File: src/rtl/rx.sv
// Configurable asynchronous serial receiver.
// Frame: start bit (0), 7 or 8 data bits LSB first, optional parity bit,
// then 1 or 2 stop bits (1). The line is double-synchronized and sampled
// at mid-bit using a bit-period counter.
module rx #(
  parameter int CLKS_PER_BIT = 16
) (
  input  logic       clk,
  input  logic       rst_n,
  input  logic       serial_in,
  input  logic       parity_type,
  input  logic       parity_en,
  input  logic       stop_bits,
  input  logic       data_width,
  output logic [7:0] data_out,
  output logic       rx_done,
  output logic       parity_error,
  output logic       frame_error,
  output logic       busy
);

  localparam int CNT_W = (CLKS_PER_BIT > 2) ? $clog2(CLKS_PER_BIT) : 1;
  localparam logic [CNT_W-1:0] HALF_LAST = CNT_W'(CLKS_PER_BIT / 2 - 1);
  localparam logic [CNT_W-1:0] FULL_LAST = CNT_W'(CLKS_PER_BIT - 1);

  typedef enum logic [2:0] {IDLE, START, DATA, PARITY, STOP} state_t;

  state_t state_q, state_d;

  logic             sync1_q, sync1_d;
  logic             sync2_q, sync2_d;
  logic             line_prev_q, line_prev_d;
  logic [CNT_W-1:0] cnt_q, cnt_d;
  logic [2:0]       bit_idx_q, bit_idx_d;
  logic             stop_idx_q, stop_idx_d;
  logic [7:0]       shift_q, shift_d;
  logic             parity_bit_q, parity_bit_d;
  logic             stop_bad_q, stop_bad_d;
  logic             ptype_q, ptype_d;
  logic             pen_q, pen_d;
  logic             stop2_q, stop2_d;
  logic             width8_q, width8_d;
  logic [7:0]       data_out_q, data_out_d;
  logic             parity_error_q, parity_error_d;
  logic             frame_error_q, frame_error_d;
  logic             rx_done_q, rx_done_d;

  logic fall_edge;
  logic sample_tick;
  logic last_bit;
  logic last_stop;
  logic stop_bad_now;

  // Decode of edge, mid-bit strobe and end-of-field conditions shared by FSM and datapath
  always_comb begin
    fall_edge    = line_prev_q & ~sync2_q;
    sample_tick  = (state_q == START) ? (cnt_q == HALF_LAST) : (cnt_q == FULL_LAST);
    last_bit     = (bit_idx_q == (width8_q ? 3'd7 : 3'd6));
    last_stop    = (stop_idx_q == stop2_q);
    stop_bad_now = stop_bad_q | ~sync2_q;
  end

  // State register; reset aborts any frame in progress
  always_ff @(posedge clk or negedge rst_n) begin
    if (!rst_n) state_q <= IDLE;
    else        state_q <= state_d;
  end

  // Next-state logic: a falling edge is only recognised while idle
  always_comb begin
    state_d = state_q;
    case (state_q)
      IDLE:    if (fall_edge) state_d = START;
      START:   if (sample_tick) state_d = sync2_q ? IDLE : DATA;
      DATA:    if (sample_tick && last_bit) state_d = pen_q ? PARITY : STOP;
      PARITY:  if (sample_tick) state_d = STOP;
      STOP:    if (sample_tick && last_stop) state_d = IDLE;
      default: state_d = IDLE;
    endcase
  end

  // Datapath next values: synchronizer, bit counter, config capture, sampling and result latch
  always_comb begin
    sync1_d        = serial_in;
    sync2_d        = sync1_q;
    line_prev_d    = sync2_q;
    cnt_d          = cnt_q;
    bit_idx_d      = bit_idx_q;
    stop_idx_d     = stop_idx_q;
    shift_d        = shift_q;
    parity_bit_d   = parity_bit_q;
    stop_bad_d     = stop_bad_q;
    ptype_d        = ptype_q;
    pen_d          = pen_q;
    stop2_d        = stop2_q;
    width8_d       = width8_q;
    data_out_d     = data_out_q;
    parity_error_d = parity_error_q;
    frame_error_d  = frame_error_q;
    rx_done_d      = 1'b0;

    if (state_q == IDLE)   cnt_d = '0;
    else if (sample_tick)  cnt_d = '0;
    else                   cnt_d = cnt_q + CNT_W'(1);

    case (state_q)
      IDLE: begin
        if (fall_edge) begin
          ptype_d      = parity_type;
          pen_d        = parity_en;
          stop2_d      = stop_bits;
          width8_d     = data_width;
          shift_d      = '0;
          bit_idx_d    = '0;
          stop_idx_d   = 1'b0;
          parity_bit_d = 1'b0;
          stop_bad_d   = 1'b0;
        end
      end
      DATA: begin
        if (sample_tick) begin
          shift_d[bit_idx_q] = sync2_q;
          bit_idx_d          = bit_idx_q + 3'd1;
        end
      end
      PARITY: begin
        if (sample_tick) parity_bit_d = sync2_q;
      end
      STOP: begin
        if (sample_tick) begin
          stop_bad_d = stop_bad_now;
          stop_idx_d = 1'b1;
          if (last_stop) begin
            rx_done_d      = 1'b1;
            data_out_d     = shift_q;
            parity_error_d = pen_q & (^shift_q ^ parity_bit_q ^ ptype_q);
            frame_error_d  = stop_bad_now;
          end
        end
      end
      default: ;
    endcase
  end

  // Datapath registers; synchronizer resets to the idle-high line level
  always_ff @(posedge clk or negedge rst_n) begin
    if (!rst_n) begin
      sync1_q        <= 1'b1;
      sync2_q        <= 1'b1;
      line_prev_q    <= 1'b1;
      cnt_q          <= '0;
      bit_idx_q      <= '0;
      stop_idx_q     <= 1'b0;
      shift_q        <= '0;
      parity_bit_q   <= 1'b0;
      stop_bad_q     <= 1'b0;
      ptype_q        <= 1'b0;
      pen_q          <= 1'b0;
      stop2_q        <= 1'b0;
      width8_q       <= 1'b0;
      data_out_q     <= '0;
      parity_error_q <= 1'b0;
      frame_error_q  <= 1'b0;
      rx_done_q      <= 1'b0;
    end else begin
      sync1_q        <= sync1_d;
      sync2_q        <= sync2_d;
      line_prev_q    <= line_prev_d;
      cnt_q          <= cnt_d;
      bit_idx_q      <= bit_idx_d;
      stop_idx_q     <= stop_idx_d;
      shift_q        <= shift_d;
      parity_bit_q   <= parity_bit_d;
      stop_bad_q     <= stop_bad_d;
      ptype_q        <= ptype_d;
      pen_q          <= pen_d;
      stop2_q        <= stop2_d;
      width8_q       <= width8_d;
      data_out_q     <= data_out_d;
      parity_error_q <= parity_error_d;
      frame_error_q  <= frame_error_d;
      rx_done_q      <= rx_done_d;
    end
  end

  // Output decode: busy reflects any non-idle state, results come straight from flops
  always_comb begin
    busy         = (state_q != IDLE);
    data_out     = data_out_q;
    rx_done      = rx_done_q;
    parity_error = parity_error_q;
    frame_error  = frame_error_q;
  end

endmodule

File: config.mk
export PLATFORM = asap7
export DESIGN_NAME = rx
export DESIGN_NICKNAME = d
export VERILOG_FILES = /design/src/rtl/rx.sv
export SDC_FILE = /design/constraint.sdc
export NUM_CORES = 1
export LEC_CHECK = 0
export ABC_AREA = 1
export ABC_CLOCK_PERIOD_IN_PS = 615
export BUFFER_PORTS_ARGS = -buffer_cell BUFx3_ASAP7_75t_R
export CORE_MARGIN = 1
export CORE_UTILIZATION = 55
export CORNER = TC
export DETAILED_ROUTE_END_ITERATION = 10
export GPL_TIMING_DRIVEN = 0
export PLACE_DENSITY = 0.77
export SYNTH_ARGS = -nofsm -noshare
export SYNTH_HDL_FRONTEND = slang
export SYNTH_SLANG_ARGS = --single-unit
File: constraint.sdc
# times in ps, capacitances in fF
create_clock -name clk -period 615 [get_ports clk]
set_input_delay 92.25 -clock clk [delete_from_list [all_inputs] [get_ports clk]]
set_output_delay 92.25 -clock clk [all_outputs]
set_load 1 [all_outputs]
; After elaboration in Yosys (flattened, before gate mapping)
; Index checks and enable logic that the tools add are counted.
[word_totals]
ram_bits = 0
elab_cells = 89
memories = 0
register_bits = 39
latchBits = 0
mem_bits_ro = 0
in_bits = 7
[op_classes]
muxes = 31
n_mul = 0
div_mod_pow = 0
addsub = 2
bitwise_logic = 6
n_eq_ne = 15
reduce_logical = 15
order_cmp = 2
n_shift = 0
[op_table]
columns = op, n
row1 = two-way mux 3 bit, 8
row2 = two-way mux 8 bit, 2
row3 = one-hot mux 8 bit (2 select lines), 1
row4 = one-hot mux 3 bit (5 select lines), 1
row5 = "inequality test 2 bit, second input constant", 7
row6 = AND reduction 3 bit, 4
row7 = two-way mux 1 bit, 10
row8 = bitwise mux 8 bit, 1
row9 = two-way mux 4 bit, 2
row10 = parity 8 bit, 1
row11 = "== test 3 x 2 -> 1 bit, second input constant", 2
row12 = one-hot mux 1 bit (2 select lines), 3
row13 = one-hot mux 3 bit (2 select lines), 1
row14 = nonzero test 2 bit, 3
row15 = AND reduction 5 bit, 1
row16 = "adder 4 x 1 -> 4 bit, second input constant", 1
row17 = "== test 4 x 3 -> 1 bit, second input constant", 1
row18 = "== test 4 bit, second input constant", 1
row19 = "less-than comparator 3 x 4 -> 1 bit, second input constant", 1
row20 = "adder 3 x 1 -> 3 bit, second input constant", 1
row21 = demux 1 bit (select 3 bit), 1
row22 = "== test 3 x 1 -> 1 bit, second input constant", 1
row23 = == test 3 bit, 1
row24 = "== test 3 bit, second input constant", 1
row25 = other kinds (11), 15

; Depth between registers and ports, before layout
; Gate-level depths: netlist of run 1.
[logic_depth]
word_depth = 7
mapped_depth = 9

; Least setup slack after synthesis of run 1
; No wires, ideal clock.
[synth_timing]
path_kind = flip-flop to flip-flop
startpoint = register state_q[1]
endpoint = register shift_q[7]
path_buffers = 0
t_arrival_ps = 271.0
required_ps = 586.6
path_stages_with_launch = 9
slack_ps = 315.6
synth_period_minus_slack_ps = 299.4
path_cell_list = DFFASRHQNx1 -> NAND2x2 -> NOR2x2 -> NAND2x2 -> AOI21x1 -> NAND2x2 -> NAND2x2 -> AND2x2 -> OAI21x1
[synth_between]
elab_chain_len = 4
elab_cells_between_ends = 9
cone_classes = eq/ne (4) / mux (2) / reduce/logical (3)
[synth_lines]
columns = element, line_no
row1 = "start, declared", 28  ; state_t state_q, state_d;
row2 = "start signal, assigned", 66  ; else state_q <= state_d;
row3 = == test 3 x 1 -> 1 bit, 57  ; sample_tick = (state_q == START) ? (cnt_q == HALF_LAST) : (cnt_q == FULL_LAST);
row4 = two-way mux 1 bit, 57
row5 = inequality test 2 bit (no line), -
row6 = AND reduction 3 bit (no line), -
row7 = "end signal, assigned", 172  ; shift_q <= shift_d;
row8 = "end, declared", 36  ; logic [7:0] shift_q, shift_d;
; Several ways; a longest one is shown, not always the timed one.
; A chain may end at the register's enable or synchronous reset.

; Worst setup path after layout of run 1
[layout_timing]
startpoint = register state_q[1]
endpoint = output busy
[layout_between]
elab_chain_len = 1
[layout_lines]
columns = element, line_no
row1 = nonzero test 3 bit, 188  ; busy = (state_q != IDLE);
row2 = "end, declared", 19  ; output logic busy
; Every way passes these cells.

==> results of run 1 <==
[cell type report]
class,instances,area share (%)
clock buffers,6,1.15
plain buffers,8,1.85
multi-input cells,145,39.6
flip-flops and latches,39,39.0
well taps,56,4.31
inverters,42,5.00
repair buffers,18,4.16
clock inverters,2,0.385
tie cells,39,4.50
[kinds of logic (layout without fill, tap and decap cells)]
logic type | Yosys count | count (layout) | synth area share, %
xor gates and xnor gates | 12 | 12 | 5.94
other | 1 | 39 | 0.135
and+or+nand+nor | 85 | 85 | 25.2
AOI/OAI and AO/OA | 48 | 48 | 15.1
buffers and inverters | 50 | 76 | 8.00
DFF | 39 | 39 | 45.6
[worst max path at each step]
| stage | start | endpoint | slack, ps |
|---|---|---|---|
| after floorplan | state_q[1]$_DFFE_PN0P_ | shift_q[7]$_DFFE_PN0P_ | 316 |
| after global placement | state_q[1]$_DFFE_PN0P_ | shift_q[7]$_DFFE_PN0P_ | 292 |
| after detailed placement | state_q[1]$_DFFE_PN0P_ | shift_q[7]$_DFFE_PN0P_ | 291 |
| after CTS | state_q[1]$_DFFE_PN0P_ | busy | 284 |
| after global routing | state_q[1]$_DFFE_PN0P_ | bit_idx_q[0]$_DFFE_PN0P_ | 274 |
| final | state_q[1]$_DFFE_PN0P_ | busy | 284 |
[per-layer routing]
| metal | GRT usage, % | wire, um | up-vias | share of wire [%] |
|---|---|---|---|---|
| M5 | 2.07 | 11 | 0 | 2.4 |
| M1 | - | - | 817 | - |
| M2 | 14.6 | 176 | 1095 | 38 |
| M3 | 13.8 | 233 | 78 | 51 |
| M7 | 0 | 0 | - | 0 |
| M4 | 2.07 | 39 | 12 | 8.5 |
| M6 | 0 | 0 | 0 | 0 |
[worst reg2reg max path: cells and delay by family, from the launching register on]
| kind | cells | stage delay (ps) |
|---|---|---|
| AOI/OAI and AO/OA | 2 | 57 |
| and+or+nand+nor | 6 | 161 |
| DFF | 1 | 96 |
[Yosys cell counts]
cell type / count
NAND2x1: 24
OAI21x1: 10
AOI21x1: 8
AND4x1: 3
NAND2x2: 5
XOR2x2: 10
AND3x1: 9
OR3x1: 8
AND2x2: 6
OA21x2: 1
BUFx2: 6
NOR2x1: 24
AO21x2: 1
BUFx6f: 1
OR2x6: 1
INVx1: 38
DFFASRHQNx1: 39
AO32x1: 1
NOR3x1: 2
TIEHIx1: 1
AO22x2: 1
INVx2: 4
AOI22x1: 1
XNOR2x2: 2
BUFx4f: 1
AO21x1: 25
NOR2x2: 3
[sequential cells by signal, indices dropped and copies added (netlist names)]
| register | flops |
|---|---|
| rx_done | 1 |
| stop_idx_q | 1 |
| parity_error | 1 |
| stop2_q | 1 |
| shift_q | 8 |
| state_q | 3 |
| line_prev_q | 1 |
| data_out | 8 |
| width8_q | 1 |
| frame_error | 1 |
| stop_bad_q | 1 |
| bit_idx_q | 3 |
| parity_bit_q | 1 |
| line_prev_d | 1 |
| sync1_q | 1 |
| cnt_q | 4 |
| ptype_q | 1 |
| pen_q | 1 |
[placed cells by master, fill, tap and decap left out, drive strengths merged]
master,instances
AND2,6
NOR2,27
AO22,1
AO21,26
AOI22,1
BUF,32
OR2,1
OA21,1
NAND2,29
OAI21,10
AND3,9
INV,44
AOI21,8
OR3,8
XOR2,10
DFFASRHQN,39
AND4,3
AO32,1
NOR3,2
TIEHI,39
XNOR2,2
[per-stage QoR]
step	hold WS, ps	power (W)	utilization (%)	setup slack, ps
floorplan	46.6	0.000220	-	316
global placement	47.3	0.000235	64.8	292
detailed placement	48.0	0.000237	64.8	291
CTS	31.1	0.000272	65.8	284
global route	27.7	0.000281	65.8	274
finish	31.9	0.000270	65.8	284
[power by group]
group          leakage, nW  internal [W]  switching [W]  total [W]
Combinational         20.2     0.0000612      0.0000853   0.000147
Clock                0.563     0.0000112      0.0000247  0.0000359
Sequential            5.92     0.0000728      0.0000150  0.0000878
==> flow_metrics.tcl, run 1 <==
set metrics [dict create \
    routabilityCongestion 0.518 \
    clockRootBuffer "BUFx2" \
    num_vias 2002 \
    path_cells "AND3x1 > INVx1 > BUFx3" \
    synth.area.top_cells "DFFASRHQNx1 46%, AO21x1 6.7%, NAND2x1 6.5%" \
    path_max_fanout 7 \
    die-area_sq_um 93.7 \
    fin_cells 355 \
    rrSetupSlack_ps 287 \
    track_usage_pct 6.68 \
    slew_headroom_pct 61.7 \
    clkLatencyLatePin_ps 54 \
    fin_setup_tns_ps 0 \
    grt_pass1_wl_um 788 \
    hold_end "sync1_q$_DFF_PN1_" \
    p_leak_nw 26.7 \
    finalMaxSlewViolations 0 \
    placed_area_sq_um 37.3 \
    timing.rr.start "state_q[1]$_DFFE_PN0P_" \
    via_per_inst 5.64 \
    hp-start "serial_in" \
    synth_seq_cells 39 \
    clk_pin_slew_ps 35 \
    status "finished, final reports clean" \
    hold_class "in -> reg" \
    drt_iter0_markers 57 \
    antenna_cells 0 \
    drt-total-wl_um 459 \
    cts_tree "built" \
    min_period_over_period_pct 53.7 \
    holdPathStages 1 \
    yosys.area.top_type "DFFASRHQNx1" \
    htreeDepth 2 \
    drv_cap 0 \
    placedCellCount 347 \
    syn_avg_cell_area_sq_um 0.138 \
    hold_viol_final 0 \
    post-route-cell-area_sq_um 37.9 \
    cpMaxStageDelayCell "DFFASRHQNx1" \
    cellPowerDensity_mw_per_mm2 7130 \
    drc 0 \
    crit_required_ps 523 \
    endpoint_kind "output pin" \
    fmax_mhz 3030 \
    grt-ovfl-total 0 \
    die_y_um 9.68 \
    r2r.worst_path.cells 8 \
    period_minus_slack_ps 331 \
    ys_seq_area_share_pct 45.6 \
    max_stage_delay_ps 95 \
    grt_setup_unrepaired "false" \
    rr_endpoint "bit_idx_q[0]$_DFFE_PN0P_" \
    multiInputGateArea_sq_um 15.0 \
    cts_resized 0 \
    initial_utilization_pct 56.3 \
    coreArea_sq_um 57.6 \
    ant_nets 0 \
    dr.pass1.iters 2 \
    synth.distinct_cells 27 \
    syn_to_final_growth_pct 16.8 \
    critical-path-top-delay-family "flip-flops" \
    grt_max_degree 40 \
    syn_area_sq_um 32.4 \
    dpl.hpwl_um 363 \
    arrival_ps 238 \
    cts_setup_buffers 0 \
    yosys_warnings 1 \
    synth_cells 235 \
    io_pins 19 \
    clock_sink_count 39 \
    seq_area_sq_um 14.8 \
    wire_per_inst_um 1.29 \
    vdd_drop_max_mv 1.45 \
    drive_gt1_share_pct 22.7 \
    port-buffer-count 18 \
    rows 28 \
    postCtsHoldBufs 0 \
    cp_num_cells 3 \
    yosysTopAreaCellShare_pct 45.6 \
    cts_buffer_depth 2 \
    numCtsBuffers 5 \
    fill_cells 336 \
    grt_pass1_vias 1866 \
    skew_ps 5.52 \
    finalNetCount 305 \
    die_x_um 9.68 \
    tightest_slew_ps 123 \
    cp_num_buf_inv 2 \
    cp-start-kind "register" \
    setup_violations 0 \
    worst-setup-path-type "reg -> out" \
]
(Power assumes the default switching activity.)
==> run 2, diff against run 1 <==
ABC_AREA = 0   (was 1)
ABC_CLOCK_PERIOD_IN_PS = 270   (was 615)
CORE_UTILIZATION = 54   (was 55)
PLACE_DENSITY = 0.79   (was 0.77)
clock period = 270 ps   (was 615 ps; I/O delays follow)
==> run 2 against run 1 <==
Against the previous run:
- the flow now finishes with violations (setup timing)
- design area up 0.69%
- utilization rose by 4.4 points
- clock skew fell by 1.4 ps
- cell count down 4.8%
- synthesized cell count decreased by 13%
- hold slack worse by 19 ps
- sequential cell count unchanged
- via count increased by 1.9%
- sequential share of layout area decreased by 0.27 points
- critical endpoint is now shift_q[3]$_DFFE_PN0P_
==> flow_metrics.tcl, run 2 <==
set metrics [dict create \
    status "complete, but fails checks" \
    violations "setup timing" \
    placed_area_sq_um 35.7 \
    cts_tree "built" \
    synth_cells 204 \
    die-area_sq_um 90.8 \
    grt_max_degree 40 \
    hold_class "in -> async" \
    dp_slack_ps -12.8 \
    fin_ws_ps -6.98 \
    io_pins 19 \
    htreeDepth 2 \
    cellPowerDensity_mw_per_mm2 12100 \
    die_y_um 9.53 \
    hold_ws_ps 13.4 \
    yosys.area.top_type "DFFASRHQNx1" \
    grt_setup_unrepaired "true" \
    placedCellCount 314 \
    grt_pass1_vias 1944 \
    cts_buffer_depth 2 \
    synth.distinct_cells 36 \
    r2r.worst_path.cells 6 \
    layout_common_cells "39 x DFFASRHQNx1, 39 x TIEHIx1, 28 x BUFx3, 27 x INVx1, 21 x AO21x1" \
    synth_ff_type "DFFASRHQNx1" \
    syn_to_final_growth_pct 24.5 \
    yosysTopAreaCellShare_pct 48.3 \
    rows 27 \
    rr_endpoint "shift_q[3]$_DFFE_PN0P_" \
    period_minus_slack_ps 277 \
    min_period_over_period_pct 103 \
    worst-setup-path-type "reg -> reg" \
    syn_avg_cell_area_sq_um 0.150 \
    rrSetupSlack_ps -7 \
    crit_required_ps 306 \
    grt-ovfl-total 0 \
    hold_viol_final 0 \
    cp-endpoint "shift_q[3]$_DFFE_PN0P_" \
    drt-total-wl_um 508 \
    drt_iter0_markers 7 \
    yosys_warnings 1 \
    ant_nets 0 \
    path_max_fanout 5 \
    fin_cells 338 \
    setup_violations 6 \
    numCtsBuffers 5 \
    clkLatencyLatePin_ps 53 \
    initial_utilization_pct 56.4 \
    wire_per_inst_um 1.50 \
    drv_cap 0 \
    fill_cells 299 \
    dr.pass1.iters 2 \
    p_leak_nw 31.8 \
    vdd_drop_max_mv 3.00 \
    dpl.hpwl_um 371 \
    grt_pass1_wl_um 876 \
    slew_headroom_pct 61.7 \
    port-buffer-count 18 \
    async_flop_share_pct 100 \
    routabilityCongestion 0.536 \
    post-route-cell-area_sq_um 38.1 \
    num_vias 2040 \
    finalNetCount 290 \
    via_per_inst 6.04 \
    cp-start-kind "register" \
    synth_common_cells "39 x DFFASRHQNx1, 27 x INVx1, 21 x AO21x1" \
    clock_sink_count 39 \
    die_x_um 9.53 \
    finalMaxSlewViolations 0 \
    tightest_slew_ps 123 \
    track_usage_pct 7.61 \
    clk_pin_slew_ps 34 \
    synth_seq_cells 39 \
    drive_gt1_share_pct 36.6 \
    cp-startpoint "cnt_q[1]$_DFF_PN0_" \
    synth.area.top_cells "DFFASRHQNx1 48%, AO21x1 6.0%, OA21x2 4.7%" \
    timing.rr.start "cnt_q[1]$_DFF_PN0_" \
    power_w 0.000460 \
    syn_area_sq_um 30.6 \
    skew_ps 4.08 \
    endpoint_kind "register" \
    arrival_ps 313 \
    coreArea_sq_um 54.3 \
    drc 0 \
    ys_seq_area_share_pct 48.3 \
    antenna_cells 0 \
    fmax_mhz 3610 \
    clockRootBuffer "BUFx2" \
    yosysMostFrequentCell "DFFASRHQNx1" \
]
run 2: cell types whose count changed in the layout (fill, tap and decap cells not counted), moves of 5 or more:
cell / previous run / this run
OAI21x1: 10 / 4
BUFx3: 18 / 28
XNOR2x2: 2 / 8
BUFx6f: 1 / 6
NOR2x1: 24 / 8
OR2x2: 0 / 5
OA21x2: 1 / 14
AND3x1: 9 / 2
NAND2x1: 24 / 10
INVx1: 38 / 27
XOR2x2: 10 / 4
run 2: cell type report:
| type | count | area (sq um) | share of cell area [%] |
|---|---|---|---|
| multi-input cells | 127 | 14.0 | 36.7 |
| tie cells | 39 | 1.71 | 4.47 |
| clock buffers | 8 | 0.714 | 1.87 |
| inverters | 29 | 1.36 | 3.56 |
| plain buffers | 8 | 0.991 | 2.60 |
| well taps | 54 | 1.57 | 4.13 |
| flip-flops and latches | 39 | 14.8 | 38.8 |
| repair buffers | 34 | 3.00 | 7.87 |
run 2: worst min-delay path by stage:
stage,endpoint,slack [ps],cells past startpoint
finish,shift_q[2]$_DFFE_PN0P_,13,2
global route,sync1_q$_DFF_PN1_,11,3
CTS,width8_q$_DFFE_PN0P_,0.1,2
detailed placement,sync1_q$_DFF_PN1_,45,1
global placement,sync1_q$_DFF_PN1_,45,1
floorplan,line_prev_d$_DFF_PN1_,14,0
run 2: cell families (layout without fill, tap and decap cells):
kind of cell | Yosys count | in the layout | synth area share, %
AO/OA/AOI/OAI | 57 | 57 | 20.3
XOR/XNOR | 12 | 12 | 6.28
buffers and inverters | 37 | 79 | 7.23
flip-flops | 39 | 39 | 48.3
other | 1 | 39 | 0.143
AND/OR/NAND/NOR | 58 | 58 | 17.8
run 2: critical path: stages, from the launching register on:
cell         delay [ps]
DFFASRHQNx1          78
OR3x2                47
OR5x1                45
BUFx6f               25
INVx4                 8
AND3x4               29
AO32x1               26
run 2: power by group:
| part | internal (W) | leakage [nW] | switching [W] |
|---|---|---|---|
| combinational | 0.000100 | 25.2 | 0.000103 |
| clock | 0.0000415 | 0.784 | 0.0000529 |
| sequential | 0.000142 | 5.81 | 0.0000199 |
| total | 0.000284 | 31.8 | 0.000176 |
run 2: metal layers:
metal / GRT usage (%) / wire [um] / vias to the layer above
M1: - / - / 797
M7: 0 / 0 / -
M3: 15.0 / 257 / 102
M6: 0 / 0 / 0
M2: 17.5 / 193 / 1127
M5: 2.35 / 13 / 0
M4: 2.48 / 44 / 14
run 2: through the flow:
step | util, % | TNS, ps
floorplan | - | -0.716
global placement | 65.8 | -104
detailed placement | 65.8 | -129
CTS | 69.5 | -19.9
global route | 70.2 | -79.0
finish | 70.2 | -17.6
run 2: timing repair:
item / CTS / global route
cloned: 1 / 0
setup buffers: 6 / 3
setup endpoints to repair: 19 / 22
endpoints found under the hold margin: 16 / 1
gates resized for setup: 8 / 2
hold buffers: 5 / 1
pin swaps: 7 / 5
==> run 3, diff against run 2 <==
SETUP_SLACK_MARGIN = 40.0   (was not set)
==> run 3 against run 2 <==
Against the previous run:
- the run still ends with setup timing unresolved
- critical endpoint is now state_q[1]$_DFFE_PN0P_
- cell count is 3.8% higher
- sequential power about the same
- hold slack worse by 3.1 ps
- register-to-register slack barely moved
- clock power grew 2%
- utilization increased by 2.6 points
- wire length grew 5.7%
- clock skew up 1.2 ps
- via count increased by 5.7%
- sequential cell count unchanged
==> flow_metrics.tcl, run 3 (synthesis gave the netlist of run 2 again) <==
set metrics [dict create \
    cpMaxStageDelayCell "DFFASRHQNx1" \
    fin_cells 351 \
    via_per_inst 6.14 \
    cp-start-kind "register" \
    routabilityCongestion 0.538 \
    worst-setup-path-type "reg -> reg" \
    num_vias 2156 \
    skew_ps 5.25 \
    drive_gt1_share_pct 39.7 \
    drt_iter0_markers 32 \
    arrival_ps 315 \
    drt-total-wl_um 537 \
    dr.pass1.iters 3 \
    fmax_mhz 3630 \
    grt_setup_unrepaired "true" \
    routed.top_layer "M5" \
    track_usage_pct 7.63 \
    route.m3.wl_um 270 \
    status "complete, but fails checks" \
    rows 27 \
    htreeDepth 2 \
    drt-m2-wl_um 204 \
    drv_cap 0 \
    clock_sink_count 39 \
    vdd_drop_max_mv 3.34 \
    ant_nets 0 \
    grt_pass1_vias 1928 \
    port-buffer-count 18 \
    io_pins 19 \
    coreArea_sq_um 54.3 \
    period_minus_slack_ps 276 \
    min_period_over_period_pct 102 \
    tightest_slew_ps 122 \
    numCtsBuffers 5 \
    grt-ovfl-total 0 \
    hold_class "in -> async" \
    dp_slack_ps -11.5 \
    placed_area_sq_um 35.8 \
    wire_per_inst_um 1.53 \
    fin_ws_ps -5.52 \
    cts_buffer_depth 2 \
    grt_pass1_wl_um 877 \
    setup_violations 4 \
    post-route-cell-area_sq_um 39.6 \
    cellPowerDensity_mw_per_mm2 12200 \
    crit_required_ps 310 \
    syn_to_final_growth_pct 29.2 \
    r2r.worst_path.cells 6 \
    clockRootBuffer "BUFx2" \
    finalNetCount 303 \
    drc 0 \
    die_y_um 9.53 \
    path_cells "BUFx3 > OR4x2 > OA31x2 > OA211x2 > OR5x1 > OAI21x1" \
    placedCellCount 314 \
    p_leak_nw 35.1 \
    path_max_fanout 4 \
    grt_max_degree 40 \
    die-area_sq_um 90.8 \
    die_x_um 9.53 \
    route.m4.wl_um 52 \
    clk_pin_slew_ps 35 \
    timing.rr.start "cnt_q[3]$_DFF_PN0_" \
    endpoint_kind "register" \
    clkLatencyLatePin_ps 53 \
    rrSetupSlack_ps -6 \
    initial_utilization_pct 56.4 \
    dpl.hpwl_um 371 \
    max_stage_delay_ps 63 \
    fin_util_pct 72.8 \
    hold_ws_ps 10.3 \
    layout_common_cells "39 x DFFASRHQNx1, 39 x TIEHIx1, 37 x BUFx3, 26 x INVx1, 21 x AO21x1" \
    finalMaxSlewViolations 0 \
    violations "setup timing" \
    rr_endpoint "state_q[1]$_DFFE_PN0P_" \
    hold_viol_final 0 \
    cts_tree "built" \
    antenna_cells 0 \
    slew_headroom_pct 62.0 \
]
-- run 3: area by class of cell --
cell class	count	area [sq um]
plain buffers	8	0.962
clock buffers	8	0.714
fillers	283	14.8
inverters	29	1.39
multi-input cells	127	14.1
flip-flops and latches	39	14.8
well taps	54	1.57
tie cells	39	1.71
repair buffers	47	4.37
-- run 3: metrics by stage --
step                      TNS (ps)  power (W)
after floorplan             -0.666   0.000330
final                        -9.50   0.000483
after detailed placement      -102   0.000357
after global placement       -87.5   0.000355
after global routing         -44.2   0.000497
after CTS                    -2.80   0.000474
-- run 3: timing repair --
item | CTS | global route
gates resized for setup | 14 | 3
gates cloned | 1 | 0
endpoints found under the hold margin | 17 | 1
hold buffers | 5 | 1
setup endpoints to repair | 32 | 33
setup buffers | 16 | 6
pin swaps | 12 | 9
-- run 3: power breakdown --
part	internal (W)	total, W	leakage, nW	switching, W
Sequential	0.000142	0.000161	5.81	0.0000185
Clock	0.0000415	0.0000960	0.784	0.0000545
Combinational	0.000115	0.000226	28.5	0.000111
Total	0.000299	0.000483	35.1	0.000184
-- run 3: worst max-delay path by stage --
| stage | start | to | cells after the start |
|---|---|---|---|
| 2_1_floorplan | cnt_q[0]$_DFF_PN0_ | state_q[1]$_DFFE_PN0P_ | 5 |
| 3_3_place_gp | cnt_q[0]$_DFF_PN0_ | shift_q[3]$_DFFE_PN0P_ | 6 |
| 3_5_place_dp | cnt_q[1]$_DFF_PN0_ | shift_q[3]$_DFFE_PN0P_ | 6 |
| 4_1_cts | cnt_q[2]$_DFF_PN0_ | shift_q[3]$_DFFE_PN0P_ | 6 |
| 5_1_grt | cnt_q[3]$_DFF_PN0_ | state_q[1]$_DFFE_PN0P_ | 6 |
| 6_report | cnt_q[3]$_DFF_PN0_ | state_q[1]$_DFFE_PN0P_ | 6 |
-- run 3: critical path: cells and delay by family (launching register included) --
family | cells | cell delay [ps]
and+or+nand+nor | 2 | 103
AOI/OAI and AO/OA | 3 | 73
DFF | 1 | 63
buffers and inverters | 1 | 23
-- run 3: per-layer routing --
metal  up-vias  track usage, %
M1         823               -
M5           0            2.21
M4          17            2.30
M6           0               0
M7           -               0
M2        1179            17.7
M3         137            15.1
